===== config.mk =====
export PLATFORM = ihp-sg13g2
export DESIGN_NAME = hash_control_unit
export DESIGN_NICKNAME = d
export VERILOG_FILES = /design/src/rtl/hash_control_unit.sv
export SDC_FILE = /design/constraint.sdc
export NUM_CORES = 1
export LEC_CHECK = 0
export ABC_AREA = 1
export BUFFER_PORTS_ARGS = -buffer_cell sg13g2_buf_2
export CAP_MARGIN = 20
export CORE_AREA = 24 24 87 90
export DETAILED_ROUTE_END_ITERATION = 12
export DIE_AREA = 0 0 111 114
export PLACE_DENSITY = 0.51
export RECOVER_POWER = 50
export SLEW_MARGIN = 10
export SYNTH_ARGS = -nofsm -noshare
export SYNTH_HDL_FRONTEND = slang
export SYNTH_SLANG_ARGS = --single-unit

===== constraint.sdc =====
create_clock -name clock -period 1.4 [get_ports clock]
set_input_delay 0.28 -clock clock [delete_from_list [all_inputs] [get_ports clock]]
set_output_delay 0.28 -clock clock [all_outputs]
set_load 0.03 [all_outputs]

===== src/rtl/hash_control_unit.sv =====
// Sequencing controller for the byte-serial hash datapath: accepts message bytes,
// runs 8 message rounds per byte, FINAL_ROUNDS counter rounds, then holds the digest.
module hash_control_unit #(
    parameter int unsigned FINAL_ROUNDS = 8
) (
    input  logic       clock,
    input  logic       rstn,
    input  logic       start,
    input  logic       abort,
    input  logic       in_valid,
    input  logic       in_last,
    input  logic       case_R_c_zero,
    input  logic       digest_ack,
    output logic       in_ready,
    output logic       dp_start,
    output logic       validate_input,
    output logic       validate_R_h,
    output logic       switch_operation,
    output logic [2:0] R_i,
    output logic       digest_valid,
    output logic       busy,
    output logic       error
);

    typedef enum logic [2:0] {
        IDLE      = 3'd0,
        WAIT_BYTE = 3'd1,
        ROUND     = 3'd2,
        FINAL     = 3'd3,
        DONE      = 3'd4,
        ERR       = 3'd5
    } state_t;

    localparam logic [2:0] LAST_FINAL = 3'(FINAL_ROUNDS - 1);

    state_t     r_state;
    logic [2:0] r_rnd;
    logic       r_last_q;

    logic       w_go;
    logic       w_start_ok;

    assign w_go       = rstn & ~abort;
    assign w_start_ok = start & ((r_state == IDLE) | (r_state == ERR));

    always_ff @(posedge clock) begin
        if (!rstn) begin
            r_state  <= IDLE;
            r_rnd    <= '0;
            r_last_q <= 1'b0;
        end else if (abort) begin
            r_state  <= IDLE;
            r_rnd    <= '0;
            r_last_q <= 1'b0;
        end else begin
            case (r_state)
                IDLE, ERR: begin
                    if (start) begin
                        r_state  <= WAIT_BYTE;
                        r_rnd    <= '0;
                        r_last_q <= 1'b0;
                    end
                end
                WAIT_BYTE: begin
                    if (in_valid) begin
                        if (case_R_c_zero) begin
                            r_state  <= ROUND;
                            r_rnd    <= '0;
                            r_last_q <= in_last;
                        end else begin
                            r_state <= ERR;
                        end
                    end
                end
                ROUND: begin
                    if (r_rnd == 3'd7) begin
                        r_rnd   <= '0;
                        r_state <= r_last_q ? FINAL : WAIT_BYTE;
                    end else begin
                        r_rnd <= r_rnd + 3'd1;
                    end
                end
                FINAL: begin
                    if (r_rnd == LAST_FINAL) begin
                        r_rnd   <= '0;
                        r_state <= DONE;
                    end else begin
                        r_rnd <= r_rnd + 3'd1;
                    end
                end
                DONE: begin
                    if (digest_ack) begin
                        r_state <= IDLE;
                    end
                end
                default: begin
                    r_state <= IDLE;
                    r_rnd   <= '0;
                end
            endcase
        end
    end

    // Strobes are decoded combinationally so a byte or start is honoured in the cycle it is presented.
    always_comb begin
        in_ready         = 1'b0;
        dp_start         = 1'b0;
        validate_input   = 1'b0;
        validate_R_h     = 1'b0;
        switch_operation = 1'b0;
        R_i              = '0;
        digest_valid     = 1'b0;
        busy             = (r_state != IDLE);
        error            = (r_state == ERR);
        dp_start         = w_go & w_start_ok;
        case (r_state)
            WAIT_BYTE: begin
                in_ready       = w_go;
                validate_input = w_go & in_valid & case_R_c_zero;
            end
            ROUND: begin
                validate_R_h = w_go;
                R_i          = r_rnd;
            end
            FINAL: begin
                validate_R_h     = w_go;
                switch_operation = 1'b1;
                R_i              = r_rnd;
            end
            DONE: begin
                digest_valid = 1'b1;
            end
            default: ;
        endcase
    end

endmodule


==> metrics.md, run 1 <==
| Metric | Value |
|---|---|
| CTS tree | `done` |
| Number of tap cells inserted | `0` |
| Initial antenna violation count | `0` |
| Syn-to-layout area delta | `22.8%` |
| Layout fillers | `approximately 270` |
| Ant. Diodes | `0` |
| Maximum capacitance violations | `0` |
| Count of final hold-check violations | `0` |
| Maximum buffer depth of the clock tree | `2` |
| Metal2 layer wirelength in the final routing | `around 1300 µm` |
| Global-route wire length before repair | `3480 µm` |
| Final Wtd Congestion | `0.495` |
| Fin nets | `approximately 110` |
| Data arrival time of the critical path | `0.96 ns` |
| Required arrival time at the worst endpoint | `1.12 ns` |
| Num Clock Sinks | `7` |
| Iter 0 DRT Violations | `43` |
| Capturing point of the worst reg2reg path | `r_state[2]` |
| Final Max Slew Viols | `0` |
| Clock network latency to the later pin of the worst-skew pair | `0.15 ns` |
| Final-layout worst hold slack | `0.314 ns` |
| Root buffer selected by CTS | `buf_2` |
| Max-fanout violation count | `0` |
| Post-DP HPWL | `1950 µm` |
| Maximum number of pins on one net before global-route repair | `8` |
| Final critical-path share of the clock period | `roughly nine tenths` |
| Die Y | `114 µm` |
| Total of hold buffers inserted after clock tree synthesis | `0` |
| Worst Clk Skew | `0.00105 ns` |
| R2R cell count | `8` |
| Clock period minus final worst setup slack | `1.24 ns` |
| YS warnings | `1` |
| Max Clk Rate | `0.805 GHz` |
| Initial core utilization | `26.0%` |
| Final Core Density | `31.9%` |
| Cts bufs inserted | `3` |
| Peak fanout along the critical path | `6` |
| Headroom to the max-slew limit | `92.0%` |
| Overall routed net length | `2300 µm` |
| Setup crit end kind | `primary output` |
| Capturing instance or port of the critical path | `validate_input` |
| Post-Syn Instances | `76` |
| Mean routed wirelength per cell | `21.9 µm` |
| Via Count | `530` |
| Number of port buffers | `18` |
| Setup TNS | `0 ns` |
| Total DRC errors in the routed layout | `0` |
| HP Class | `reg -> reg` |
| Critical path launch point | `r_state[0]` |
| Flop and latch count out of synthesis | `7` |
| Number of post-CTS setup repair buffers | `0` |
| Slew of the pin with the lowest slew margin | `0.201 ns` |
| Worst-case register-to-register setup slack | `0.25 ns` |
| Routed wl Metal4 | `24 µm` |
| Remaining global-route overflow | `0` |
| Core Box Area | `about 3800 µm²` |
| Chip width | `approximately 110 µm` |
| Pwr dens | `378 nW/µm²` |
| Post-synthesis cell type count | `21` |
| DR vias/cell | `about 5` |
| Category of the worst setup path launch point | `register` |
| Sequential fraction of the synthesis area | `34.7%` |
| Vias in the first global route | `548` |
| Post-route design area | `1210 µm²` |
| Clock H-tree levels | `1` |
| GR Util All Layers | `2.65%` |
| Hold path startpoint | `r_last_q` |
| Register clock-pin slew on the reported worst setup and hold paths | `0.05 ns` |
| Sum of Metal3 wire segment lengths after detailed routing | `~1000 µm` |
| Peak VDD IR | `between 0.001 and 0.0015 V` |
| Gates resized, CTS repair | `0` |
| Outcome | `finished, final reports clean` |
| Placed Area | `1200 µm²` |
| Unrepaired setup endpoints after global routing | `no` |
| Crit Reg-Reg Startpoint | `r_state[1]` |
| Number of cell rows | `16` |
| Length of the first detailed-routing pass in iterations | `4` |
| Die Footprint | `12700 µm²` |
| Final setup fails | `0` |
| Mean instance size in the synthesized netlist | `13.0 µm²` |
| IO Count | `19` |
| Area of the mapped netlist | `987 µm²` |
| Leakage power | `165 nW` |
| Fraction of final layout cells with drive strength greater than 1 | `between 30% and 40%` |
| Category of the most critical setup path | `reg -> out` |
| Number of nets with antenna violations after detailed routing | `0` |
-- layout make-up --
cell class	count	area (µm²)	area share [%]
Multi-Input combinational cell	56	532	43.9
Sequential cell	7	343	28.3
Timing Repair Buffer	19	169	13.9
Inverter	12	85.3	7.04
Tie cell	7	50.8	4.19
Clock buffer	3	27.2	2.25
Clock inverter	1	5.44	0.449
-- worst max-delay path: stages, from the launching register on --
cell      delay [ns]
dfrbpq_1        0.27
inv_2           0.07
nor3_2          0.14
nand2_2         0.10
nor3_1          0.10
buf_2           0.14
-- power breakdown --
part / internal (W) / total (W) / switching (W)
Combinational: 0.0000294 / 0.0000826 / 0.0000532
Sequential: 0.000275 / 0.000281 / 0.00000551
Clock: 0.0000445 / 0.0000942 / 0.0000495
Total: 0.000349 / 0.000458 / 0.000108
-- cell families (layout without fill, tap and decap cells) --
logic type      Yosys count  in the layout  synth area share, %
other cells               1              7                0.735
buf+inv                  12             35                 8.64
compound gates           11             11                 12.3
simple gates             45             45                 43.6
flops                     7              7                 34.7
-- state kept, by name (all words and copies together), names as in the netlist --
name and count:
r_rnd 3, r_last_q 1, r_state 3
-- Yosys cell counts --
cell      number  share of area (%)
nor2b_1        3                2.8
nand2_2        8                8.8
nor3_2         2                3.3
o21ai_1        2                1.8
nand4_1        2                2.2
nand2_1        9                6.6
nor2_2         3                3.3
nor2b_2        1                1.3
and3_1         1                1.3
nor3_1         2                1.8
nand3_1        3                2.8
nor2_1         9                6.6
a21oi_1        5                4.6
inv_1          7                3.9
inv_2          2                1.5
inv_4          3                3.3
nand2b_2       1                1.5
nand3b_1       1                1.3
tiehi          1               0.74
a21oi_2        4                5.9
dfrbpq_1       7                 35
-- per-layer routing --
| layer | track usage [%] | part of all wire, % |
|---|---|---|
| Metal2 | 6.59 | 56 |
| Metal3 | 4.29 | 43 |
| Metal4 | 0 | 1.0 |
| Metal5 | 0 | 0 |
-- placed cells by master (no fill, tap or decap), types with 2 or more instances in the layout --
cell type | netlist | final
inv_4 | 3 | 3
nor3_2 | 2 | 2
nand2_2 | 8 | 5
inv_2 | 2 | 2
nor2b_1 | 3 | 3
buf_2 | 0 | 20
nand4_1 | 2 | 2
nor3_1 | 2 | 2
tiehi | 1 | 7
a21oi_2 | 4 | 3
inv_1 | 7 | 8
nor2_2 | 3 | 2
o21ai_1 | 2 | 2
a21oi_1 | 5 | 6
dfrbpq_1 | 7 | 7
nand3_1 | 3 | 3
nand2_1 | 9 | 12
nor2_1 | 9 | 10
buf_1 | 0 | 2
-- worst min path at each step --
stage | to | slack, ns | cells past startpoint
floorplan | r_last_q | 0.28 | 2
global placement | r_last_q | 0.29 | 2
detailed placement | r_last_q | 0.30 | 2
CTS | r_state[2] | 0.31 | 4
global route | r_state[2] | 0.31 | 4
finish | r_last_q | 0.31 | 2
-- through the flow --
stage	setup slack, ns	std cells	power, W
after floorplan	0.260	82	0.000345
after global placement	0.287	101	0.000372
after detailed placement	0.261	101	0.000372
after CTS	0.107	105	0.000467
after global routing	0.0414	105	0.000483
final	0.158	105	0.000458
No activity file was read; power rests on OpenSTA's default activity.
==> run 2, diff against run 1 <==
RECOVER_POWER = not set   (was 50)
==> run 2 against run 1 <==
Net effect: sequential power barely moved; cell area up 2.1%; sequential cell count stayed put; cell count did not move.
==> metrics.md, run 2 (synthesis gave the netlist of run 1 again) <==
| Metric | Value |
|---|---|
| Number of cell rows | `16` |
| Root buffer selected by CTS | `buf_2` |
| HP Class | `reg -> reg` |
| Most frequent cells in the layout | `21 x buf_2, 9 x nand2_2, 9 x nor2_1` |
| Final setup fails | `0` |
| Maximum number of pins on one net before global-route repair | `8` |
| Maximum buffer depth of the clock tree | `2` |
| Chip width | `between 100 and 150 µm` |
| Final Wtd Congestion | `0.495` |
| Routed wl Metal4 | `26 µm` |
| Registers with the highest flip-flop counts | `r_rnd (3), r_state (3), r_last_q (1)` |
| Iter 0 DRT Violations | `44` |
| Max-fanout violation count | `0` |
| Cts bufs inserted | `3` |
| Remaining global-route overflow | `0` |
| Headroom to the max-slew limit | `approximately nine tenths` |
| Slew of the pin with the lowest slew margin | `just over 0.2 ns` |
| Die Footprint | `12700 µm²` |
| Setup crit end kind | `primary output` |
| Num Clock Sinks | `7` |
| Peak fanout along the critical path | `6` |
| IO Count | `19` |
| Peak VDD IR | `roughly 0.0016 V` |
| Initial core utilization | `26.0%` |
| Syn-to-layout area delta | `25.4%` |
| Number of port buffers | `18` |
| Max Clk Rate | `0.799 GHz` |
| Mean routed wirelength per cell | `21.6 µm` |
| Clock network latency to the later pin of the worst-skew pair | `0.15 ns` |
| Final Max Slew Viols | `0` |
| Number of nets with antenna violations after detailed routing | `0` |
| Number of tap cells inserted | `0` |
| Die Y | `114 µm` |
| Total of hold buffers inserted after clock tree synthesis | `0` |
| Total DRC errors in the routed layout | `0` |
| Leakage power | `164 nW` |
| Data arrival time of the critical path | `just under 1 ns` |
| Fraction of final layout cells with drive strength greater than 1 | `43.8%` |
| Initial antenna violation count | `0` |
| Unrepaired setup endpoints after global routing | `no` |
| Length of the first detailed-routing pass in iterations | `4` |
| Layout fillers | `270` |
| Register clock-pin slew on the reported worst setup and hold paths | `0.05 ns` |
| Number of post-CTS setup repair buffers | `0` |
| Overall routed net length | `2270 µm` |
| Worst Clk Skew | `0.000969 ns` |
| Clock period minus final worst setup slack | `1.25 ns` |
| GR Util All Layers | `2.65%` |
| Core Box Area | `3800 µm²` |
| Clock H-tree levels | `1` |
| DR vias/cell | `5.04` |
| Total power | `0.000462 W` |
| Sum of Metal3 wire segment lengths after detailed routing | `990 µm` |
| Ant. Diodes | `0` |
| CTS tree | `done` |
| Pwr dens | `374 nW/µm²` |
| Most frequent standard cell in the layout excluding fill and tap cells | `buf_2` |
| Gates resized, CTS repair | `0` |
| Post-DP HPWL | `slightly below 2000 µm` |
| Category of the most critical setup path | `reg -> out` |
| Vias in the first global route | `between 500 and 600` |
| Via Count | `529` |
| Global-route wire length before repair | `3480 µm` |
| Outcome | `finished, final reports clean` |
| Maximum capacitance violations | `0` |
| Metal2 layer wirelength in the final routing | `1260 µm` |
| Fin nets | `114` |
| Setup TNS | `0 ns` |
| Count of final hold-check violations | `0` |
| Required arrival time at the worst endpoint | `1.12 ns` |
| Final critical-path share of the clock period | `between 80% and 90%` |
| Category of the worst setup path launch point | `register` |
run 2: changes by cell type in the layout (fill, tap and decap cells not counted):
cell | previous run | this run
nand2_1 | 12 | 8
buf_1 | 2 | 1
nor2_2 | 2 | 3
nor2_1 | 10 | 9
a21oi_1 | 6 | 5
a21oi_2 | 3 | 4
buf_2 | 20 | 21
nand2_2 | 5 | 9
run 2: critical path: stages (launching register included):
cell and delay [ns]:
dfrbpq_1 0.28, inv_2 0.07, nor3_2 0.14, nand2_2 0.10, nor3_1 0.10, buf_2 0.14
run 2: routing by layer:
layer	GRT usage [%]	vias up	part of all wire [%]
Metal1	-	299	-
Metal2	6.59	224	55
Metal3	4.29	6	44
Metal4	0	0	1.1
Metal5	0	-	0
run 2: through the flow:
stage	instance area (µm²)	utilization, %	setup slack [ns]	hold WS [ns]	instances
2_1_floorplan	1030	-	0.260	0.279	82
3_3_place_gp	1200	31.6	0.287	0.292	101
3_5_place_dp	1200	31.6	0.261	0.300	101
4_1_cts	1230	32.4	0.107	0.309	105
5_1_grt	1240	32.5	0.0303	0.306	105
6_report	1240	32.5	0.148	0.307	105
run 2: layout make-up:
| type | count | area, µm² | share of cell area (%) |
|---|---|---|---|
| Inverter | 12 | 85.3 | 6.89 |
| Multi-Input combinational cell | 56 | 555 | 44.9 |
| Clock inverter | 1 | 5.44 | 0.440 |
| Tie cell | 7 | 50.8 | 4.11 |
| Sequential cell | 7 | 343 | 27.7 |
| Timing Repair Buffer | 19 | 171 | 13.8 |
| Clock buffer | 3 | 27.2 | 2.20 |
run 2: path summary, 6_finish.rpt:
kind | start | to | slack [ns] | cells past startpoint
max reg2reg | r_state[1] | r_state[2] | 0.41 | 8
max | r_state[0] | validate_input | 0.15 | 5
min | r_last_q | r_last_q | 0.31 | 2
min reg2reg | r_last_q | r_last_q | 0.31 | 2
run 2: report_power, final:
| group | switching (W) | internal [W] |
|---|---|---|
| registers | 0.00000576 | 0.000275 |
| logic | 0.0000555 | 0.0000318 |
| clock network | 0.0000493 | 0.0000445 |
| total | 0.000111 | 0.000352 |
==> run 3, diff against run 2 <==
CELL_PAD_IN_SITES_DETAIL_PLACEMENT = 0   (was not set)
CELL_PAD_IN_SITES_GLOBAL_PLACEMENT = 1   (was not set)
PLACE_DENSITY = 0.63   (was 0.51)
==> run 3 against run 2 <==
Net effect: register-to-register slack better by 0.02 ns; total power down 0.51%; global-route usage about the same; sequential share of layout area up 0.19 points; fmax down 0.32%; critical path depth down 1; cell area down 0.15%; worst hold slack worse by 0.0022 ns; critical path type unchanged; largest cell class unchanged; highest routed layer unchanged; via count down 0.95%; critical endpoint unchanged.
==> metrics.md, run 3 (synthesis gave the netlist of run 1 again) <==
| Metric | Value |
|---|---|
| Die Footprint | `12700 µm²` |
| Chip width | `111 µm` |
| Setup TNS | `0 ns` |
| Total DRC errors in the routed layout | `0` |
| Post-DP HPWL | `1890 µm` |
| Count of final hold-check violations | `0` |
| Global Route Metal4 Usage | `0%` |
| Category of the most critical setup path | `reg -> out` |
| Required arrival time at the worst endpoint | `~1.1 ns` |
| Syn-to-layout area delta | `25.2%` |
| Net switching power | `0.000108 W` |
| Gates resized, CTS repair | `0` |
| Num Clock Sinks | `7` |
| Global-route wire length before repair | `3430 µm` |
| Category of cells accounting for the largest share of critical-path delay | `simple AND/OR/NAND/NOR gates` |
| Maximum buffer depth of the clock tree | `2` |
| Root buffer selected by CTS | `buf_2` |
| Number of port buffers | `18` |
| DR vias/cell | `approximately 5.0` |
| Final instance count without filler cells | `approximately 110` |
| Slew of the pin with the lowest slew margin | `0.177 ns` |
| Maximum capacitance violations | `0` |
| Final setup fails | `0` |
| Cts bufs inserted | `3` |
| Pwr dens | `between 300 and 400 nW/µm²` |
| Vias in the first global route | `558` |
| Core Box Area | `3800 µm²` |
| Initial core utilization | `26.0%` |
| Number of post-CTS setup repair buffers | `0` |
| Mean routed wirelength per cell | `around 21 µm` |
| Ant. Diodes | `0` |
| Headroom to the max-slew limit | `92.9%` |
| Buffers & Inverters on Critical Path | `1` |
| Final Wtd Congestion | `0.483` |
| Via Count | `roughly 520` |
| Clock H-tree levels | `1` |
| Metal3 layer usage reported by global route | `3.81%` |
| IO Count | `19` |
| Worst-path cell chain | `nor3_2 > nand2_1 > nor3_1 > buf_2` |
| Delay contributed by the slowest stage of the critical path | `0.26 ns` |
| Category of the worst setup path launch point | `register` |
| Clock network latency to the later pin of the worst-skew pair | `0.15 ns` |
| Number of tap cells inserted | `0` |
| Most used routing layer in global routing | `Metal2` |
| Fraction of power spent switching nets | `23.4%` |
| Clk network pwr share | `20.3%` |
| Peak VDD IR | `0.00248 V` |
| Instance count after placement with tap cells included | `101` |
| Outcome | `finished, final reports clean` |
| Maximum number of pins on one net before global-route repair | `8` |
| Overall routed net length | `2180 µm` |
| Metal2 layer usage reported by global route | `7.10%` |
| Most frequent standard cell in the layout excluding fill and tap cells | `buf_2` |
| Peak fanout along the critical path | `6` |
| Final Max Slew Viols | `0` |
| Total of hold buffers inserted after clock tree synthesis | `0` |
| Register clock-pin slew on the reported worst setup and hold paths | `0.05 ns` |
| Comb pwr share | `about 18%` |
| Setup crit end kind | `primary output` |
| Clock period minus final worst setup slack | `1.26 ns` |
| Die Y | `114 µm` |
| Fin nets | `114` |
| HP Class | `in -> reg` |
| Most frequent cells in the layout | `21 x buf_2, 9 x nor2_1, 9 x nand2_1` |
| Unrepaired setup endpoints after global routing | `no` |
| Layout fillers | `284` |
| Iter 0 DRT Violations | `50` |
| Number of nets with antenna violations after detailed routing | `0` |
| Worst Clk Skew | `0.00311 ns` |
| Remaining global-route overflow | `0` |
| CTS tree | `done` |
| Length of the first detailed-routing pass in iterations | `2` |
| Internal power | `0.000352 W` |
| GR Util All Layers | `2.61%` |
| Share of power burned in registers | `61.3%` |
| Max Clk Rate | `0.796 GHz` |
| Leakage power | `~160 nW` |
| Initial antenna violation count | `0` |
| Final-layout worst hold slack | `between 0.3 and 0.4 ns` |
| Worst path slowest cell | `dfrbpq_1` |
| Data arrival time of the critical path | `0.98 ns` |
| Number of cell rows | `16` |
| Max-fanout violation count | `0` |
| Fraction of final layout cells with drive strength greater than 1 | `43.8%` |
| Registers with the highest flip-flop counts | `r_rnd (3), r_state (3), r_last_q (1)` |
| Final critical-path share of the clock period | `89.7%` |
| Worst-case register-to-register setup slack | `0.43 ns` |
-- run 3: final cells by class --
cell class / count / area (µm²) / share of cell area, %
Sequential cell: 7 / 345 / 27.9
Multi-Input combinational cell: 56 / 552 / 44.6
Clock buffer: 3 / 27.2 / 2.20
Clock inverter: 1 / 5.44 / 0.441
Tie cell: 7 / 50.8 / 4.11
Inverter: 12 / 85.3 / 6.90
Timing Repair Buffer: 19 / 171 / 13.8
-- run 3: power by group through the flow --
stage | Clock [W] | Sequential [W] | Combinational, W
2_1_floorplan | 0 | 0.000284 | 0.0000616
5_1_grt | 0.000105 | 0.000282 | 0.0000957
6_report | 0.0000934 | 0.000282 | 0.0000846
3_5_place_dp | 0 | 0.000285 | 0.0000854
3_3_place_gp | 0 | 0.000285 | 0.0000864
4_1_cts | 0.0000961 | 0.000281 | 0.0000858
-- run 3: per-layer routing --
| metal | vias to the layer above | wire [µm] | part of all wire (%) |
|---|---|---|---|
| Metal5 | - | 0 | 0 |
| Metal4 | 0 | 6 | 0.28 |
| Metal3 | 2 | 881 | 40 |
| Metal2 | 223 | 1290 | 59 |
| Metal1 | 299 | - | - |
-- run 3: worst register-to-register path, delay by kind of cell, from the launching register on --
family,cells,stage delay [ns]
buffers and inverters,1,0.05
and+or+nand+nor,6,0.41
DFF,1,0.29
AOI/OAI and AO/OA,1,0.10
-- run 3: worst paths after layout --
| path | startpoint | endpoint | cells after the start |
|---|---|---|---|
| max reg2reg | r_state[1] | r_state[0] | 8 |
| min reg2reg | r_last_q | r_last_q | 2 |
| min | abort | r_state[2] | 4 |
| max | r_state[1] | validate_input | 4 |
-- run 3: through the flow --
step | cell area, µm² | total power [W] | setup slack (ns) | util (%)
final | 1240 | 0.000460 | 0.144 | 32.5
after global routing | 1240 | 0.000483 | 0.0513 | 32.5
after CTS | 1230 | 0.000463 | 0.106 | 32.4
after detailed placement | 1200 | 0.000371 | 0.281 | 31.6
after global placement | 1200 | 0.000372 | 0.298 | 31.6
after floorplan | 1030 | 0.000345 | 0.260 | -
